[config.mk]
export PLATFORM = ihp-sg13g2
export DESIGN_NAME = inertial_integrator_cal
export DESIGN_NICKNAME = d
export VERILOG_FILES = /design/src/rtl/inertial_integrator_cal.sv
export SDC_FILE = /design/constraint.sdc
export NUM_CORES = 1
export LEC_CHECK = 0
export ABC_AREA = 1
export ABC_CLOCK_PERIOD_IN_PS = 5700
export BUFFER_PORTS_ARGS = -buffer_cell sg13g2_buf_1
export CORE_MARGIN = 25
export CORE_UTILIZATION = 55
export CTS_BUF_LIST = sg13g2_buf_16
export CTS_CLUSTER_DIAMETER = 30
export DETAILED_ROUTE_END_ITERATION = 12
export PLACE_DENSITY = 0.76
export SETUP_SLACK_MARGIN = 0.2
export SYNTH_ARGS = -nofsm -noshare
export SYNTH_HDL_FRONTEND = slang
export SYNTH_SLANG_ARGS = --single-unit
[constraint.sdc]
create_clock -name clk -period 5.7 [get_ports clk]
set_input_delay 0.57 -clock clk [delete_from_list [all_inputs] [get_ports clk]]
set_output_delay 0.57 -clock clk [all_outputs]
set_load 0.05 [all_outputs]
[src/rtl/inertial_integrator_cal.sv]
// Pitch integrator fusing offset-compensated gyro rate with accel-Z pitch,
// with self-calibrated sensor offsets, integrator saturation and output strobe.
module inertial_integrator_cal #(
  parameter int                DATA_W         = 16,
  parameter int                FRAC_W         = 11,
  parameter logic [DATA_W-1:0] PTCH_RT_OFFSET = 16'h0050,
  parameter logic [DATA_W-1:0] AZ_OFFSET      = 16'h00A0,
  parameter int                ACC_GAIN       = 327,
  parameter int                ACC_SHIFT      = 13,
  parameter int                FUSION_STEP    = 1024,
  parameter int                CAL_LOG2       = 8,
  parameter bit                CAL_ON_RESET   = 1'b1
) (
  input  logic                     clk,
  input  logic                     rst_n,
  input  logic                     vld,
  input  logic signed [DATA_W-1:0] ptch_rt,
  input  logic signed [DATA_W-1:0] AZ,
  input  logic                     cal_req,
  input  logic                     fuse_en,
  output logic signed [DATA_W-1:0] ptch,
  output logic                     ptch_vld,
  output logic                     cal_done,
  output logic        [DATA_W-1:0] rt_offset,
  output logic        [DATA_W-1:0] az_offset
);

  localparam int INT_W = DATA_W + FRAC_W;
  localparam int SUM_W = DATA_W + CAL_LOG2;
  localparam int PRD_W = 2 * DATA_W;

  localparam logic signed [PRD_W-1:0]   GAIN  = PRD_W'(ACC_GAIN);
  localparam logic signed [INT_W+1:0]   FSTEP = (INT_W+2)'(FUSION_STEP);
  localparam logic        [CAL_LOG2-1:0] CNT_ONE  = CAL_LOG2'(1);
  localparam logic        [CAL_LOG2-1:0] CNT_LAST = {CAL_LOG2{1'b1}};

  typedef enum logic {CAL, RUN} state_t;

  state_t state, state_nxt;

  logic signed [SUM_W-1:0]  sum_rt_p1, sum_az_p1;
  logic        [CAL_LOG2-1:0] cnt_p1;
  logic signed [INT_W-1:0]  ptch_int_p1;
  logic                     vld_p1;

  // Overflow is flagged when the guard bit disagrees with the result sign bit.
  function automatic logic signed [DATA_W-1:0] sat_data(input logic signed [DATA_W:0] x);
    if (x[DATA_W] != x[DATA_W-1])
      return x[DATA_W] ? {1'b1, {(DATA_W-1){1'b0}}} : {1'b0, {(DATA_W-1){1'b1}}};
    return x[DATA_W-1:0];
  endfunction

  function automatic logic signed [INT_W-1:0] sat_int(input logic signed [INT_W+1:0] x);
    if (x[INT_W+1:INT_W-1] != 3'b000 && x[INT_W+1:INT_W-1] != 3'b111)
      return x[INT_W+1] ? {1'b1, {(INT_W-1){1'b0}}} : {1'b0, {(INT_W-1){1'b1}}};
    return x[INT_W-1:0];
  endfunction

  // Stage p0: offset compensation, accel pitch estimate, fusion correction
  logic signed [DATA_W:0]   rt_diff_p0, az_diff_p0;
  logic signed [DATA_W-1:0] rt_comp_p0, az_comp_p0;
  logic signed [PRD_W-1:0]  az_ext_p0, ptch_ext_p0, prod_p0, ptch_acc_p0;
  logic signed [INT_W+1:0]  corr_p0, ptch_int_nxt_p0;
  logic signed [SUM_W-1:0]  sum_rt_nxt_p0, sum_az_nxt_p0;
  logic                     cal_last_p0;

  always_comb begin
    rt_diff_p0  = {ptch_rt[DATA_W-1], ptch_rt} - {rt_offset[DATA_W-1], rt_offset};
    az_diff_p0  = {AZ[DATA_W-1], AZ} - {az_offset[DATA_W-1], az_offset};
    rt_comp_p0  = sat_data(rt_diff_p0);
    az_comp_p0  = sat_data(az_diff_p0);
    az_ext_p0   = {{DATA_W{az_comp_p0[DATA_W-1]}}, az_comp_p0};
    ptch_ext_p0 = {{DATA_W{ptch[DATA_W-1]}}, ptch};
    prod_p0     = az_ext_p0 * GAIN;
    ptch_acc_p0 = prod_p0 >>> ACC_SHIFT;
    if (!fuse_en)
      corr_p0 = '0;
    else
      corr_p0 = (ptch_acc_p0 > ptch_ext_p0) ? FSTEP : -FSTEP;
    ptch_int_nxt_p0 = {{2{ptch_int_p1[INT_W-1]}}, ptch_int_p1}
                    - {{(INT_W+2-DATA_W){rt_comp_p0[DATA_W-1]}}, rt_comp_p0}
                    + corr_p0;
    sum_rt_nxt_p0 = sum_rt_p1 + {{CAL_LOG2{ptch_rt[DATA_W-1]}}, ptch_rt};
    sum_az_nxt_p0 = sum_az_p1 + {{CAL_LOG2{AZ[DATA_W-1]}}, AZ};
    cal_last_p0   = (cnt_p1 == CNT_LAST);
  end

  always_comb begin
    state_nxt = state;
    if (cal_req)
      state_nxt = CAL;
    else if (vld && state == CAL && cal_last_p0)
      state_nxt = RUN;
  end

  always_ff @(posedge clk or negedge rst_n) begin
    if (!rst_n)
      state <= CAL_ON_RESET ? CAL : RUN;
    else
      state <= state_nxt;
  end

  // Stage p1: integrator, calibration accumulators and offset registers
  always_ff @(posedge clk or negedge rst_n) begin
    if (!rst_n) begin
      sum_rt_p1   <= '0;
      sum_az_p1   <= '0;
      cnt_p1      <= '0;
      ptch_int_p1 <= '0;
      vld_p1      <= 1'b0;
      rt_offset   <= PTCH_RT_OFFSET;
      az_offset   <= AZ_OFFSET;
    end else if (cal_req) begin
      sum_rt_p1   <= '0;
      sum_az_p1   <= '0;
      cnt_p1      <= '0;
      ptch_int_p1 <= '0;
      vld_p1      <= 1'b0;
    end else if (vld && state == CAL) begin
      sum_rt_p1 <= sum_rt_nxt_p0;
      sum_az_p1 <= sum_az_nxt_p0;
      cnt_p1    <= cnt_p1 + CNT_ONE;
      vld_p1    <= 1'b0;
      if (cal_last_p0) begin
        rt_offset   <= sum_rt_nxt_p0[SUM_W-1:CAL_LOG2];
        az_offset   <= sum_az_nxt_p0[SUM_W-1:CAL_LOG2];
        ptch_int_p1 <= '0;
      end
    end else if (vld) begin
      ptch_int_p1 <= sat_int(ptch_int_nxt_p0);
      vld_p1      <= 1'b1;
    end else begin
      vld_p1 <= 1'b0;
    end
  end

  assign ptch     = ptch_int_p1[INT_W-1:FRAC_W];
  assign ptch_vld = vld_p1;
  assign cal_done = (state == RUN);

endmodule

Yosys cells after proc, flatten, opt, wreduce, memory -nomap -nowiden
Cells that the tools add are included.
{"block": "totals", "elab_cells": 65, "output_inout_bits": 50, "inputBits": 37, "register_bits": 117}
{"block": "op_classes", "addsub": 7, "n_mux": 32, "magnitude_cmp": 1, "eq_ne": 5, "bitwise_logic": 2, "n_reduce_logical": 9, "mul": 1}
{"operator": "$mux 27", "n": 7}
{"operator": "$mux 16", "n": 6}
{"operator": "$mux 24", "n": 4}
{"operator": "$mux 29", "n": 2}
{"operator": "$add 24x24->24", "n": 2}
{"operator": "$sub 16x16->17", "n": 2}
{"operator": "$add 29x29->29", "n": 1}
{"operator": "$sub 27x16->28", "n": 1}
{"operator": "$mul 16x10->26 const B", "n": 1}
{"operator": "$gt 13x16->1", "n": 1}
{"operator": "$mux 8", "n": 2}
{"operator": "$mux 1", "n": 11}
{"operator": "$add 8x1->8 const B", "n": 1}
{"operator": "$eq 8x8->1 const B", "n": 1}
{"operator": "$ne 3x3->1 const B", "n": 2}
{"operator": "$reduce_bool 3->1", "n": 2}
{"operator": "$reduce_bool 2->1", "n": 2}
{"operator": "$logic_and 1x1->1", "n": 3}
{"operator": "$reduce_and 3->1", "n": 1}
{"operator": "$ne 1x1->1", "n": 2}
{"operator": "$not 1->1", "n": 2}
{"operator": "$reduce_and 2->1", "n": 1}

Depth between registers and ports, before layout
Gate-level depths: netlist of run 1.
{"block": "logic_depth", "depth_word": 19, "ltp_mapped": 87, "ltp_nobuf": 83}

Worst setup path after synthesis of run 1
OpenSTA, ideal clock, no wires.
{"block": "synth_timing", "path_kind": "in2reg", "from": "input AZ[0]", "to": "register ptch_int_p1[12]", "required_ns": 5.579, "arrival_ns": 5.752, "n_path_buf": 8, "setup_time_ns": 0.121, "setup_slack_ns": -0.174, "stages": 71, "path_cell_list": "buf_8 > nor2_2 > o21ai_1 > nand2_2 > nand2_2 > nand2_2 > nand3_1 > nand3_1 > nand2_2 > nand3_1 > nand2_2 > nand2_2 > nand2_2 > nand3_1 > nand2_2 > nand3_1 > nand2_2 > nand2_2 > [35 not listed] > nor2b_2 > nor2b_2 > nand3_1 > nand2_2 > nand3_1 > nand2_2 > nand3_1 > nand2_2 > nand3_1 > nand2_2 > nand4_1 > nand3_1 > nand2_2 > nor3_2 > nor2b_2 > buf_8 > buf_8 > a21oi_2"}
{"block": "synth_between", "elab_chain_cells": 19, "elab_cells_between_ends": 24, "cone_classes": "add/sub (2); mul (1); order compare (1); eq/ne (2); mux (16); reduce/logical (2)"}
{"element": "start: declaration", "line": "18", "text": "input logic signed [DATA_W-1:0] AZ,"}
{"element": "$sub 16x16->17 *", "line": "69", "text": "az_diff_p0 = {AZ[DATA_W-1], AZ} - {az_offset[DATA_W-1], az_offset};"}
{"element": "$mux 16 or $ne 1x1->1 (tied branches)", "line": "49, 48"}
{"element": "$mux 16 or $mux 1 (tied branches)", "line": "48", "text": "if (x[DATA_W] != x[DATA_W-1])"}
{"element": "$mux 16 *", "line": "50", "text": "return x[DATA_W-1:0];"}
{"element": "$mul 16x10->26 *", "line": "74", "text": "prod_p0 = az_ext_p0 * GAIN;"}
{"element": "$gt 13x16->1 *", "line": "79", "text": "corr_p0 = (ptch_acc_p0 > ptch_ext_p0) ? FSTEP : -FSTEP;"}
{"element": "$mux 29 *", "line": "79"}
{"element": "$mux 29 *", "line": "76", "text": "if (!fuse_en)"}
{"element": "[3 not listed]"}
{"element": "$mux 1", "line": "54", "text": "if (x[INT_W+1:INT_W-1] != 3'b000 && x[INT_W+1:INT_W-1] != 3'b111)"}
{"element": "$mux 1", "line": "129", "text": "end else if (vld) begin"}
{"element": "$mux 1", "line": "119", "text": "end else if (vld && state == CAL) begin"}
{"element": "$mux 1", "line": "113", "text": "end else if (cal_req) begin"}
{"element": "$mux 27 *", "line": "56", "text": "return x[INT_W-1:0];"}
{"element": "$mux 27 *", "line": "129"}
{"element": "$mux 27 *", "line": "119"}
{"element": "$mux 27 *", "line": "113"}
{"element": "end signal: assignment", "line": "130", "text": "ptch_int_p1 <= sat_int(ptch_int_nxt_p0);"}
{"element": "end: declaration", "line": "43", "text": "logic signed [INT_W-1:0] ptch_int_p1;"}
Every way passes the cells marked *; elsewhere a longest branch is shown, timed or not. The select of a mux whose other input is x is not followed.
A chain may end at the register's enable or synchronous reset.

Final worst setup path of run 1
{"block": "layout_timing", "from": "input AZ[1]", "to": "register ptch_int_p1[25]"}
Same word-level chain as after synthesis.

==> flow_summary.json, run 1 <==
{
  "max-slew-margin-rel_pct": 81.0,
  "instances_no_fill": 2993,
  "layout_min_cycle_time_ns": 6.77,
  "cap_viol_max_count": 0,
  "yosys_most_used_dff": "dfrbpq_1",
  "synth_xor_area_share_pct": 12.4,
  "synth.largest_area_cell": "dfrbpq_1",
  "drv_fanout": 1,
  "die_x_um": 264,
  "metal2_length_mm": 33.1,
  "start_util_pct": 55.9,
  "clock_path_buffers": 3,
  "antenna_cells": 0,
  "synth_comb_area_leader": "simple AND/OR/NAND/NOR gates",
  "cp_slowest_stage_delay_ns": 0.20,
  "routed_wl_mm": 67.5,
  "grt_usage_pct": 11.9,
  "synth_most_common_cell": "nand2_1",
  "root_buffer": "buf_16",
  "via_count": 17900,
  "ys_seq_area_share_pct": 22.7,
  "wl_metal4_mm": 8.98,
  "routedWlPerCell_um": 22.6,
  "grt-ovfl-total": 0,
  "cp.arrival_ns": 6.93,
  "cts.sinks": 117,
  "cts_tree": "built",
  "cp_common_cell": "nand2_2",
  "grt_pass1_vias": 16200,
  "violations": "fanout limit, setup timing",
  "hold_depth": 2,
  "worstPathRequired_ns": 5.87,
  "synthDistinctLibCells": 37,
  "placed_cells": 2739,
  "r2r_cells": 76,
  "numPortBuffers": 86,
  "startpoint_type": "primary input",
  "hold_viol_final": 0,
  "pin_count": 87,
  "r2r-start": "az_offset[1]",
  "multiInputGateArea_um2": 17000,
  "finalCritPeriodShare_pct": 119,
  "topRoutingLayerUsed": "Metal5",
  "dieArea_um2": 69900,
  "cts_buffers": 49,
  "rsz0062_at_grt": "yes",
  "clkLatencyLatePin_ns": 0.29,
  "row_count": 56,
  "drive_gt1_share_pct": 15.9,
  "synth.area.top_cells": "dfrbpq_1 23%, nand2_1 14%, xnor2_1 8.5%, nand3_1 6.5%, nor2_1 5.7%",
  "areaGrowthSynthToFinish_pct": 30.5,
  "core_um2": 45200,
  "cp_num_buf_inv": 21,
  "r2r_end": "ptch_int_p1[25]",
  "skew_ns": 0.00811,
  "r2r_slack_ns": -1.01,
  "seq_area_um2": 5730,
  "p_leak_nw": 1050,
  "first_iter_violations": 1482,
  "worstMarginPinSlew_ns": 0.476,
  "yosys.area_share.simple_pct": 39.0,
  "fmax_ghz": 0.148,
  "vias_per_cell": 5.97,
  "htree_num_levels": 5,
  "outcome": "finished with violations",
  "synth_mux_area_share_pct": 0.215,
  "finalWorstSetupSlack_ns": -1.07,
  "syn_area_um2": 25300,
  "finalMaxSlewViolations": 0,
  "crit_slowest_cell": "xor2_1",
  "syn_avg_cell_area_um2": 11.2,
  "grt_max_degree": 17,
  "dr.pass1.iters": 5,
  "n_tap_cell": 0,
  "worstHoldPathType": "flop to flop",
  "routabilityCongestion": 0.502,
  "cp_top_family": "simple AND/OR/NAND/NOR gates",
  "max-vdd-ir-drop_v": 0.00978,
  "synth_compound_area_share_pct": 13.2,
  "yosys_warnings": 1,
  "power_mw": 8.88,
  "drc": 0,
  "syn_nets": 2285,
  "endpoint_kind": "flop",
  "ant_nets": 0,
  "fp.dieH_um": 264,
  "critPathMaxFanout": 8,
  "clk_pin_slew_worst_paths_ns": 0.02,
  "criticalPathCategory": "primary input to flop",
  "grt_antenna_before_repair": 0,
  "grt_pass1_wl_mm": 101,
  "fill_cells": 1955,
  "synthCells": 2248,
  "min_from": "sum_rt_p1[23]",
  "hold_end": "sum_rt_p1[23]",
  "yosys-top-cells-count": "496 x nand2_1, 263 x inv_1, 198 x nor2_1",
  "dp_hpwl_mm": 45.7,
  "ys_ff_latch": 117,
  "power_density_nw_per_um2": 269,
  "fin_nets": 3021,
  "metal3_length_mm": 25.3,
  "synth_top_area_share_pct": 22.7,
  "setup_viol_count_final": 27
}
worst max-delay path by stage:
stage                     start               to  slack (ns)  cells after the start
final                     AZ[1]  ptch_int_p1[25]       -1.07                     76
after global routing      AZ[1]  ptch_int_p1[16]       -1.50                     81
after CTS                 AZ[1]   ptch_int_p1[8]       -0.38                     72
after detailed placement  AZ[1]   ptch_int_p1[8]       -0.80                     71
after global placement    AZ[1]   ptch_int_p1[1]       -0.55                     76
after floorplan           AZ[0]  ptch_int_p1[12]       -0.17                     66
stage by stage:
| step | setup WS (ns) | instance area (um^2) | utilization (%) | setup TNS, ns | hold slack (ns) |
|---|---|---|---|---|---|
| 6_report | -1.07 | 33000 | 73.0 | -27.97 | 0.307 |
| 5_1_grt | -1.50 | 33000 | 73.0 | -39.78 | 0.320 |
| 4_1_cts | -0.381 | 32100 | 70.9 | -9.67 | 0.297 |
| 3_5_place_dp | -0.798 | 28400 | 62.7 | -20.51 | 0.280 |
| 3_3_place_gp | -0.549 | 28400 | 62.7 | -14.08 | 0.273 |
| 2_1_floorplan | -0.170 | 25300 | - | -3.73 | 0.265 |
kinds of logic after synthesis:
| group | count (synthesis) |
|---|---|
| xor+xnor | 216 |
| buf+inv | 399 |
| mux | 3 |
| compound gates | 329 |
| flops | 117 |
| simple gates | 1184 |
worst register-to-register path, delay by kind of cell (launching register included):
family          cells  stage delay [ns]
xor+xnor            5             0.80
buf+inv            21             1.75
flops               1             0.25
compound gates      6             0.70
simple gates       44             3.10
cells in the final DEF (no fill, tap or decap):
| cell type | n |
|---|---|
| buf_1 | 732 |
| nand2_1 | 404 |
| inv_1 | 271 |
| nand2_2 | 197 |
| nand3_1 | 181 |
| nor2_1 | 179 |
| o21ai_1 | 157 |
| xnor2_1 | 148 |
| dfrbpq_1 | 117 |
| a21oi_1 | 71 |
| a21oi_2 | 70 |
| xor2_1 | 68 |
| nand2b_1 | 59 |
| buf_16 | 52 |
| nor2b_1 | 48 |
| nor2_2 | 46 |
| buf_2 | 32 |
| inv_2 | 22 |
| a21o_1 | 22 |
| buf_8 | 21 |
| nand4_1 | 20 |
| and2_1 | 13 |
| nor2b_2 | 11 |
| buf_4 | 9 |
| nand3b_1 | 8 |
| nand2b_2 | 7 |
| nor3_1 | 6 |
| a22oi_1 | 5 |
| a221oi_1 | 4 |
| mux2_1 | 3 |
| inv_4 | 2 |
| nor3_2 | 2 |
| or2_1 | 2 |
| inv_8 | 2 |
| nor4_2 | 1 |
| inv_16 | 1 |
power breakdown:
part	switching [mW]	total, mW	internal (mW)
registers	0.102	1.39	1.29
logic	3.39	5.82	2.43
clock network	0.420	1.67	1.25
total	3.91	8.88	4.97
registers in the layout, indices dropped and copies added (netlist names):
name,flops
ptch_int_p1,27
sum_az_p1,24
sum_rt_p1,24
az_offset,16
rt_offset,16
cnt_p1,8
cal_done,1
ptch_vld,1
area by class of cell:
type	instances	share of cell area, %
clock buffer	49	6.73
clock inverter	11	0.181
inverter	287	5.05
multi-input combinational	1732	51.4
sequential	117	17.4
timing repair buffer	797	19.3
routing by layer:
metal   GRT usage, %  up-vias
Metal4          1.54       13
Metal2          31.6     7955
Metal5             0        -
Metal3          16.4     1301
Metal1             -     8596
repair_timing:
item	4_1_cts	5_1_grt
hold endpoints to repair	0	0
hold buffers	0	0
setup buffers	137	57
resized for setup	78	114
pin swaps	108	114
endpoints found under the setup margin	27	27
No activity file was read; power rests on OpenSTA's default activity.
==> run 2: changes to the inputs <==
--- a/config.mk
+++ b/config.mk
@@ -8,12 +8,14 @@
 export ABC_AREA = 1
 export ABC_CLOCK_PERIOD_IN_PS = 5700
 export BUFFER_PORTS_ARGS = -buffer_cell sg13g2_buf_1
+export CELL_PAD_IN_SITES_DETAIL_PLACEMENT = 0
+export CELL_PAD_IN_SITES_GLOBAL_PLACEMENT = 1
 export CORE_MARGIN = 25
-export CORE_UTILIZATION = 55
+export CORE_UTILIZATION = 43
 export CTS_BUF_LIST = sg13g2_buf_16
 export CTS_CLUSTER_DIAMETER = 30
 export DETAILED_ROUTE_END_ITERATION = 12
-export PLACE_DENSITY = 0.76
+export PLACE_DENSITY_LB_ADDON = 0.1
 export SETUP_SLACK_MARGIN = 0.2
 export SYNTH_ARGS = -nofsm -noshare
 export SYNTH_HDL_FRONTEND = slang
==> flow_summary.json, run 2 (same netlist as run 1, synthesis figures left out) <==
{
  "outcome": "finished with violations",
  "violations": "fanout limit, setup timing",
  "vias_per_cell": 5.21,
  "finalMaxSlewViolations": 0,
  "pre_cts_ws_ns": -0.812,
  "r2r_slack_ns": -0.53,
  "final_area_um2": 32300,
  "largest_reg_flops": 27,
  "drv_fanout": 1,
  "final_common_cell": "buf_1",
  "core_um2": 57600,
  "power_density_nw_per_um2": 266,
  "max-vdd-ir-drop_v": 0.0115,
  "setup_viol_count_final": 27,
  "cp_num_buf_inv": 40,
  "worstHoldPathType": "flop to flop",
  "p_int_mw": 4.94,
  "start_util_pct": 43.9,
  "layout_min_cycle_time_ns": 6.30,
  "criticalPathCategory": "primary input to flop",
  "n_tap_cell": 0,
  "power.share.clock_pct": 19.4,
  "use_metal4_pct": 0.00503,
  "cp-startpoint": "AZ[1]",
  "grt_pass1_vias": 15500,
  "power.share.switching_pct": 42.4,
  "reg.largest.list": "ptch_int_p1 x27, sum_az_p1 x24, sum_rt_p1 x24",
  "wl_metal4_mm": 1.06,
  "fp.dieH_um": 293,
  "cp_slowest_stage_delay_ns": 0.17,
  "mostFrequentLayoutCells": "678 x buf_1, 457 x nand2_1, 273 x inv_1, 185 x nor2_1, 181 x nand3_1",
  "grtUsagemetal3_pct": 15.1,
  "htree_num_levels": 5,
  "largest_register": "ptch_int_p1",
  "metal2_length_mm": 30.7,
  "endpoint_kind": "flop",
  "clock_path_buffers": 3,
  "cp.depth": 76,
  "areaGrowthSynthToFinish_pct": 27.6,
  "cts_buffers": 49,
  "clkLatencyLatePin_ns": 0.30,
  "max-slew-margin-rel_pct": 84.5,
  "instances_no_fill": 2933,
  "startpoint_type": "primary input",
  "power_mw": 8.58,
  "die_x_um": 293,
  "cts.sinks": 117,
  "r2r-start": "az_offset[1]",
  "grt_usage_pct": 8.86,
  "worstMarginPinSlew_ns": 0.390,
  "finalCritPeriodShare_pct": 111,
  "via_count": 15300,
  "cap_viol_max_count": 0,
  "clk_pin_slew_worst_paths_ns": 0.02,
  "fmax_ghz": 0.159,
  "metal3_length_mm": 26.3,
  "pin_count": 87,
  "grt_busiest_layer": "Metal2",
  "grtUsagemetal2_pct": 20.9,
  "grt_antenna_before_repair": 0,
  "fin_util_pct": 56.0,
  "routed_wl_mm": 58.0,
  "cp.arrival_ns": 6.48,
  "placed_area_um2": 28400,
  "min_from": "cnt_p1[5]",
  "p_switching_mw": 3.64,
  "rsz0062_at_grt": "yes",
  "numPortBuffers": 86,
  "critPathMaxFanout": 4,
  "fin_nets": 2961,
  "cp_common_cell": "buf_1",
  "routedWlPerCell_um": 19.8,
  "root_buffer": "buf_16",
  "r2r_cells": 76,
  "drc": 0,
  "fill_cells": 3456,
  "dr.pass1.iters": 4,
  "dp_hpwl_mm": 47.0,
  "p_seq_share_pct": 16.2,
  "ant_nets": 0,
  "hold_viol_final": 0,
  "finalWorstSetupSlack_ns": -0.602,
  "skew_ns": 0.0156,
  "worstPathRequired_ns": 5.88,
  "cts_tree": "built",
  "placed_cells": 2742,
  "row_count": 63,
  "routabilityCongestion": 0.502,
  "grt_pass1_wl_mm": 92.1,
  "crit_slowest_cell": "nand4_1",
  "grt-ovfl-total": 0,
  "first_iter_violations": 811,
  "p_leak_nw": 1760,
  "r2r_end": "ptch_int_p1[14]",
  "dieArea_um2": 85600,
  "grt_max_degree": 17,
  "antenna_cells": 0,
  "combPwrFrac_pct": 64.3,
  "cp-endpoint": "ptch_int_p1[14]",
  "cp_top_family": "buffers and inverters",
  "drive_gt1_share_pct": 13.4
}
-- run 2: changes by cell type in the layout (fill, tap and decap cells not counted), sizes merged --
cell,change
buf,-60
-- run 2: per-layer routing --
layer	part of all wire [%]	vias to the layer above
Metal5	0	-
Metal4	1.8	0
Metal3	45	194
Metal2	53	6631
Metal1	-	8466
-- run 2: timing repair --
item	4_1_cts	5_1_grt
hold buffers	0	0
setup buffers	93	38
gates cloned	0	0
setup endpoints to repair	27	27
pin swaps	51	52
resized for setup	64	46
-- run 2: worst min-delay path by stage --
stage	end	cells after the start	slack (ns)
final	cnt_p1[5]	2	0.28
after global routing	cnt_p1[5]	2	0.30
after CTS	cnt_p1[5]	2	0.28
after detailed placement	cnt_p1[5]	2	0.28
after global placement	cnt_p1[5]	2	0.27
after floorplan	cnt_p1[5]	2	0.26
-- run 2: final cells by class --
cell class	instances	area [um^2]	share of cell area, %
Clock buffer	49	2220	6.89
Multi-Input combinational cell	1732	16700	51.7
Sequential cell	117	5730	17.8
Timing Repair Buffer	737	5910	18.3
Clock inverter	11	59.9	0.186
Inverter	287	1660	5.16
-- run 2: worst register-to-register path: cells and delay by family (launching register included) --
family          cells  stage delay (ns)
compound gates      5             0.56
xor+xnor            2             0.24
buf+inv            40             2.73
flops               1             0.23
simple gates       29             2.40
-- run 2: per-stage QoR --
| stage | setup TNS, ns | hold WS (ns) |
|---|---|---|
| floorplan | -3.73 | 0.265 |
| global placement | -16.47 | 0.274 |
| detailed placement | -20.72 | 0.277 |
| CTS | -7.19 | 0.283 |
| global route | -29.71 | 0.296 |
| finish | -13.87 | 0.282 |
-- run 2: power groups by stage --
stage / Sequential (mW) / Combinational (mW) / Clock (mW)
after floorplan: 1.36 / 3.56 / 0
after global routing: 1.41 / 6.13 / 1.72
final: 1.39 / 5.52 / 1.67
after CTS: 1.40 / 5.27 / 1.68
after detailed placement: 1.40 / 4.81 / 0
after global placement: 1.40 / 4.74 / 0
==> run 3: changes to the inputs <==
--- a/config.mk
+++ b/config.mk
@@ -17,6 +17,7 @@
 export DETAILED_ROUTE_END_ITERATION = 12
 export PLACE_DENSITY_LB_ADDON = 0.1
 export SETUP_SLACK_MARGIN = 0.2
+export SKIP_CTS_REPAIR_TIMING = 1
 export SYNTH_ARGS = -nofsm -noshare
 export SYNTH_HDL_FRONTEND = slang
 export SYNTH_SLANG_ARGS = --single-unit
==> flow_summary.json, run 3 (same netlist as run 1, synthesis figures left out) <==
{
  "clk_pin_slew_worst_paths_ns": 0.02,
  "cts_buffers": 49,
  "start_util_pct": 43.9,
  "drc": 0,
  "rsz0062_at_grt": "yes",
  "cts_tree": "built",
  "cp_num_buf_inv": 26,
  "skew_ns": 0.0155,
  "cp_common_cell": "buf_1",
  "dr.pass1.iters": 4,
  "grt_max_degree": 17,
  "drive_gt1_share_pct": 13.1,
  "routabilityCongestion": 0.502,
  "cp_top_family": "simple AND/OR/NAND/NOR gates",
  "finalMaxSlewViolations": 0,
  "grt_usage_pct": 8.58,
  "layout_min_cycle_time_ns": 6.26,
  "routedWlPerCell_um": 19.8,
  "cp_slowest_stage_delay_ns": 0.21,
  "worstPathRequired_ns": 5.87,
  "largest_reg_flops": 27,
  "fin_nets": 2911,
  "vias_per_cell": 5.22,
  "critPathMaxFanout": 8,
  "areaGrowthSynthToFinish_pct": 25.4,
  "core_um2": 57600,
  "dp_hpwl_mm": 47.0,
  "reg.largest.list": "ptch_int_p1 x27, sum_az_p1 x24, sum_rt_p1 x24",
  "cp.arrival_ns": 6.43,
  "finalCritPeriodShare_pct": 110,
  "p_leak_nw": 1780,
  "fmax_ghz": 0.160,
  "die_x_um": 293,
  "endpoint_kind": "flop",
  "cts.sinks": 117,
  "first_iter_violations": 829,
  "clock_path_buffers": 3,
  "fp.dieH_um": 293,
  "outcome": "finished with violations",
  "dieArea_um2": 85600,
  "instances_no_fill": 2883,
  "cap_viol_max_count": 0,
  "clkLatencyLatePin_ns": 0.30,
  "crit_slowest_cell": "nand4_1",
  "max-vdd-ir-drop_v": 0.00545,
  "grt_pass1_vias": 15100,
  "hold_viol_final": 0,
  "largest_register": "ptch_int_p1",
  "grt_pass1_wl_mm": 89.2,
  "finalWorstSetupSlack_ns": -0.560,
  "numPortBuffers": 86,
  "via_count": 15100,
  "startpoint_type": "primary input",
  "mostFrequentLayoutCells": "636 x buf_1, 466 x nand2_1, 273 x inv_1, 182 x nor2_1, 181 x nand3_1",
  "grt_antenna_before_repair": 0,
  "power_density_nw_per_um2": 260,
  "routed_wl_mm": 57.1,
  "violations": "fanout limit, setup timing",
  "htree_num_levels": 5,
  "worstHoldPathType": "flop to flop",
  "tns_ns": -14.30,
  "pin_count": 87,
  "criticalPathCategory": "primary input to flop",
  "max-slew-margin-rel_pct": 84.5,
  "worstMarginPinSlew_ns": 0.389,
  "placed_cells": 2742,
  "n_tap_cell": 0,
  "root_buffer": "buf_16",
  "antenna_cells": 0,
  "ant_nets": 0,
  "row_count": 63,
  "setup_viol_count_final": 27,
  "pre_cts_ws_ns": -0.812,
  "final_common_cell": "buf_1",
  "grt-ovfl-total": 0,
  "drv_fanout": 1
}
==> run 3: cell count changes in the layout (fill, tap and decap cells not counted), sizes merged <==
cell,before,now
buf,786,736
==> run 3: power breakdown <==
group          total (mW)  switching, mW  internal, mW
Sequential           1.39          0.104          1.29
Combinational        5.17           2.96          2.21
Clock                1.67          0.417          1.25
Total                8.23           3.48          4.75
==> run 3: final cells by class <==
type	count	area, um^2
fillers	3519	25900
multi-input cells	1732	16600
flip-flops and latches	117	5730
repair buffers	687	5390
clock buffers	49	2220
inverters	287	1660
clock inverters	11	59.9
==> run 3: worst paths after layout <==
kind | slack [ns] | startpoint | endpoint | cells after the start
worst max-delay path | -0.56 | AZ[0] | ptch_int_p1[8] | 74
worst min-delay path | 0.28 | cnt_p1[5] | cnt_p1[5] | 2
worst max register to register | -0.50 | az_offset[0] | ptch_int_p1[8] | 74
worst min register to register | 0.28 | cnt_p1[5] | cnt_p1[5] | 2
max in group asynchronous | 3.90 | rst_n | sum_az_p1[4] | 6
min in group asynchronous | 0.57 | rst_n | sum_rt_p1[13] | 1
==> run 3: stage by stage <==
step                      power, mW  util (%)  cell area, um^2  hold slack [ns]
after floorplan                4.92         -            25300            0.265
after global placement         6.14      49.3            28400            0.274
final                          8.23      55.0            31700            0.282
after global routing           8.91      55.0            31700            0.296
after CTS                      7.91      53.2            30700            0.283
after detailed placement       6.21      49.3            28400            0.277
==> run 3: worst register-to-register path, delay by kind of cell (launching register included) <==
kind	cells	stage delay (ns)
AND/OR/NAND/NOR	43	3.56
buffers and inverters	26	1.83
AO/OA/AOI/OAI	4	0.30
XOR/XNOR	1	0.15
flip-flops	1	0.23
==> run 3: routing by layer <==
metal	routed length, um	share of wire, %	track usage [%]	vias up
Metal5	7	0.012	0	-
Metal4	950	1.7	0	2
Metal3	26100	46	15.0	193
Metal2	30100	53	19.8	6496
Metal1	-	-	-	8371
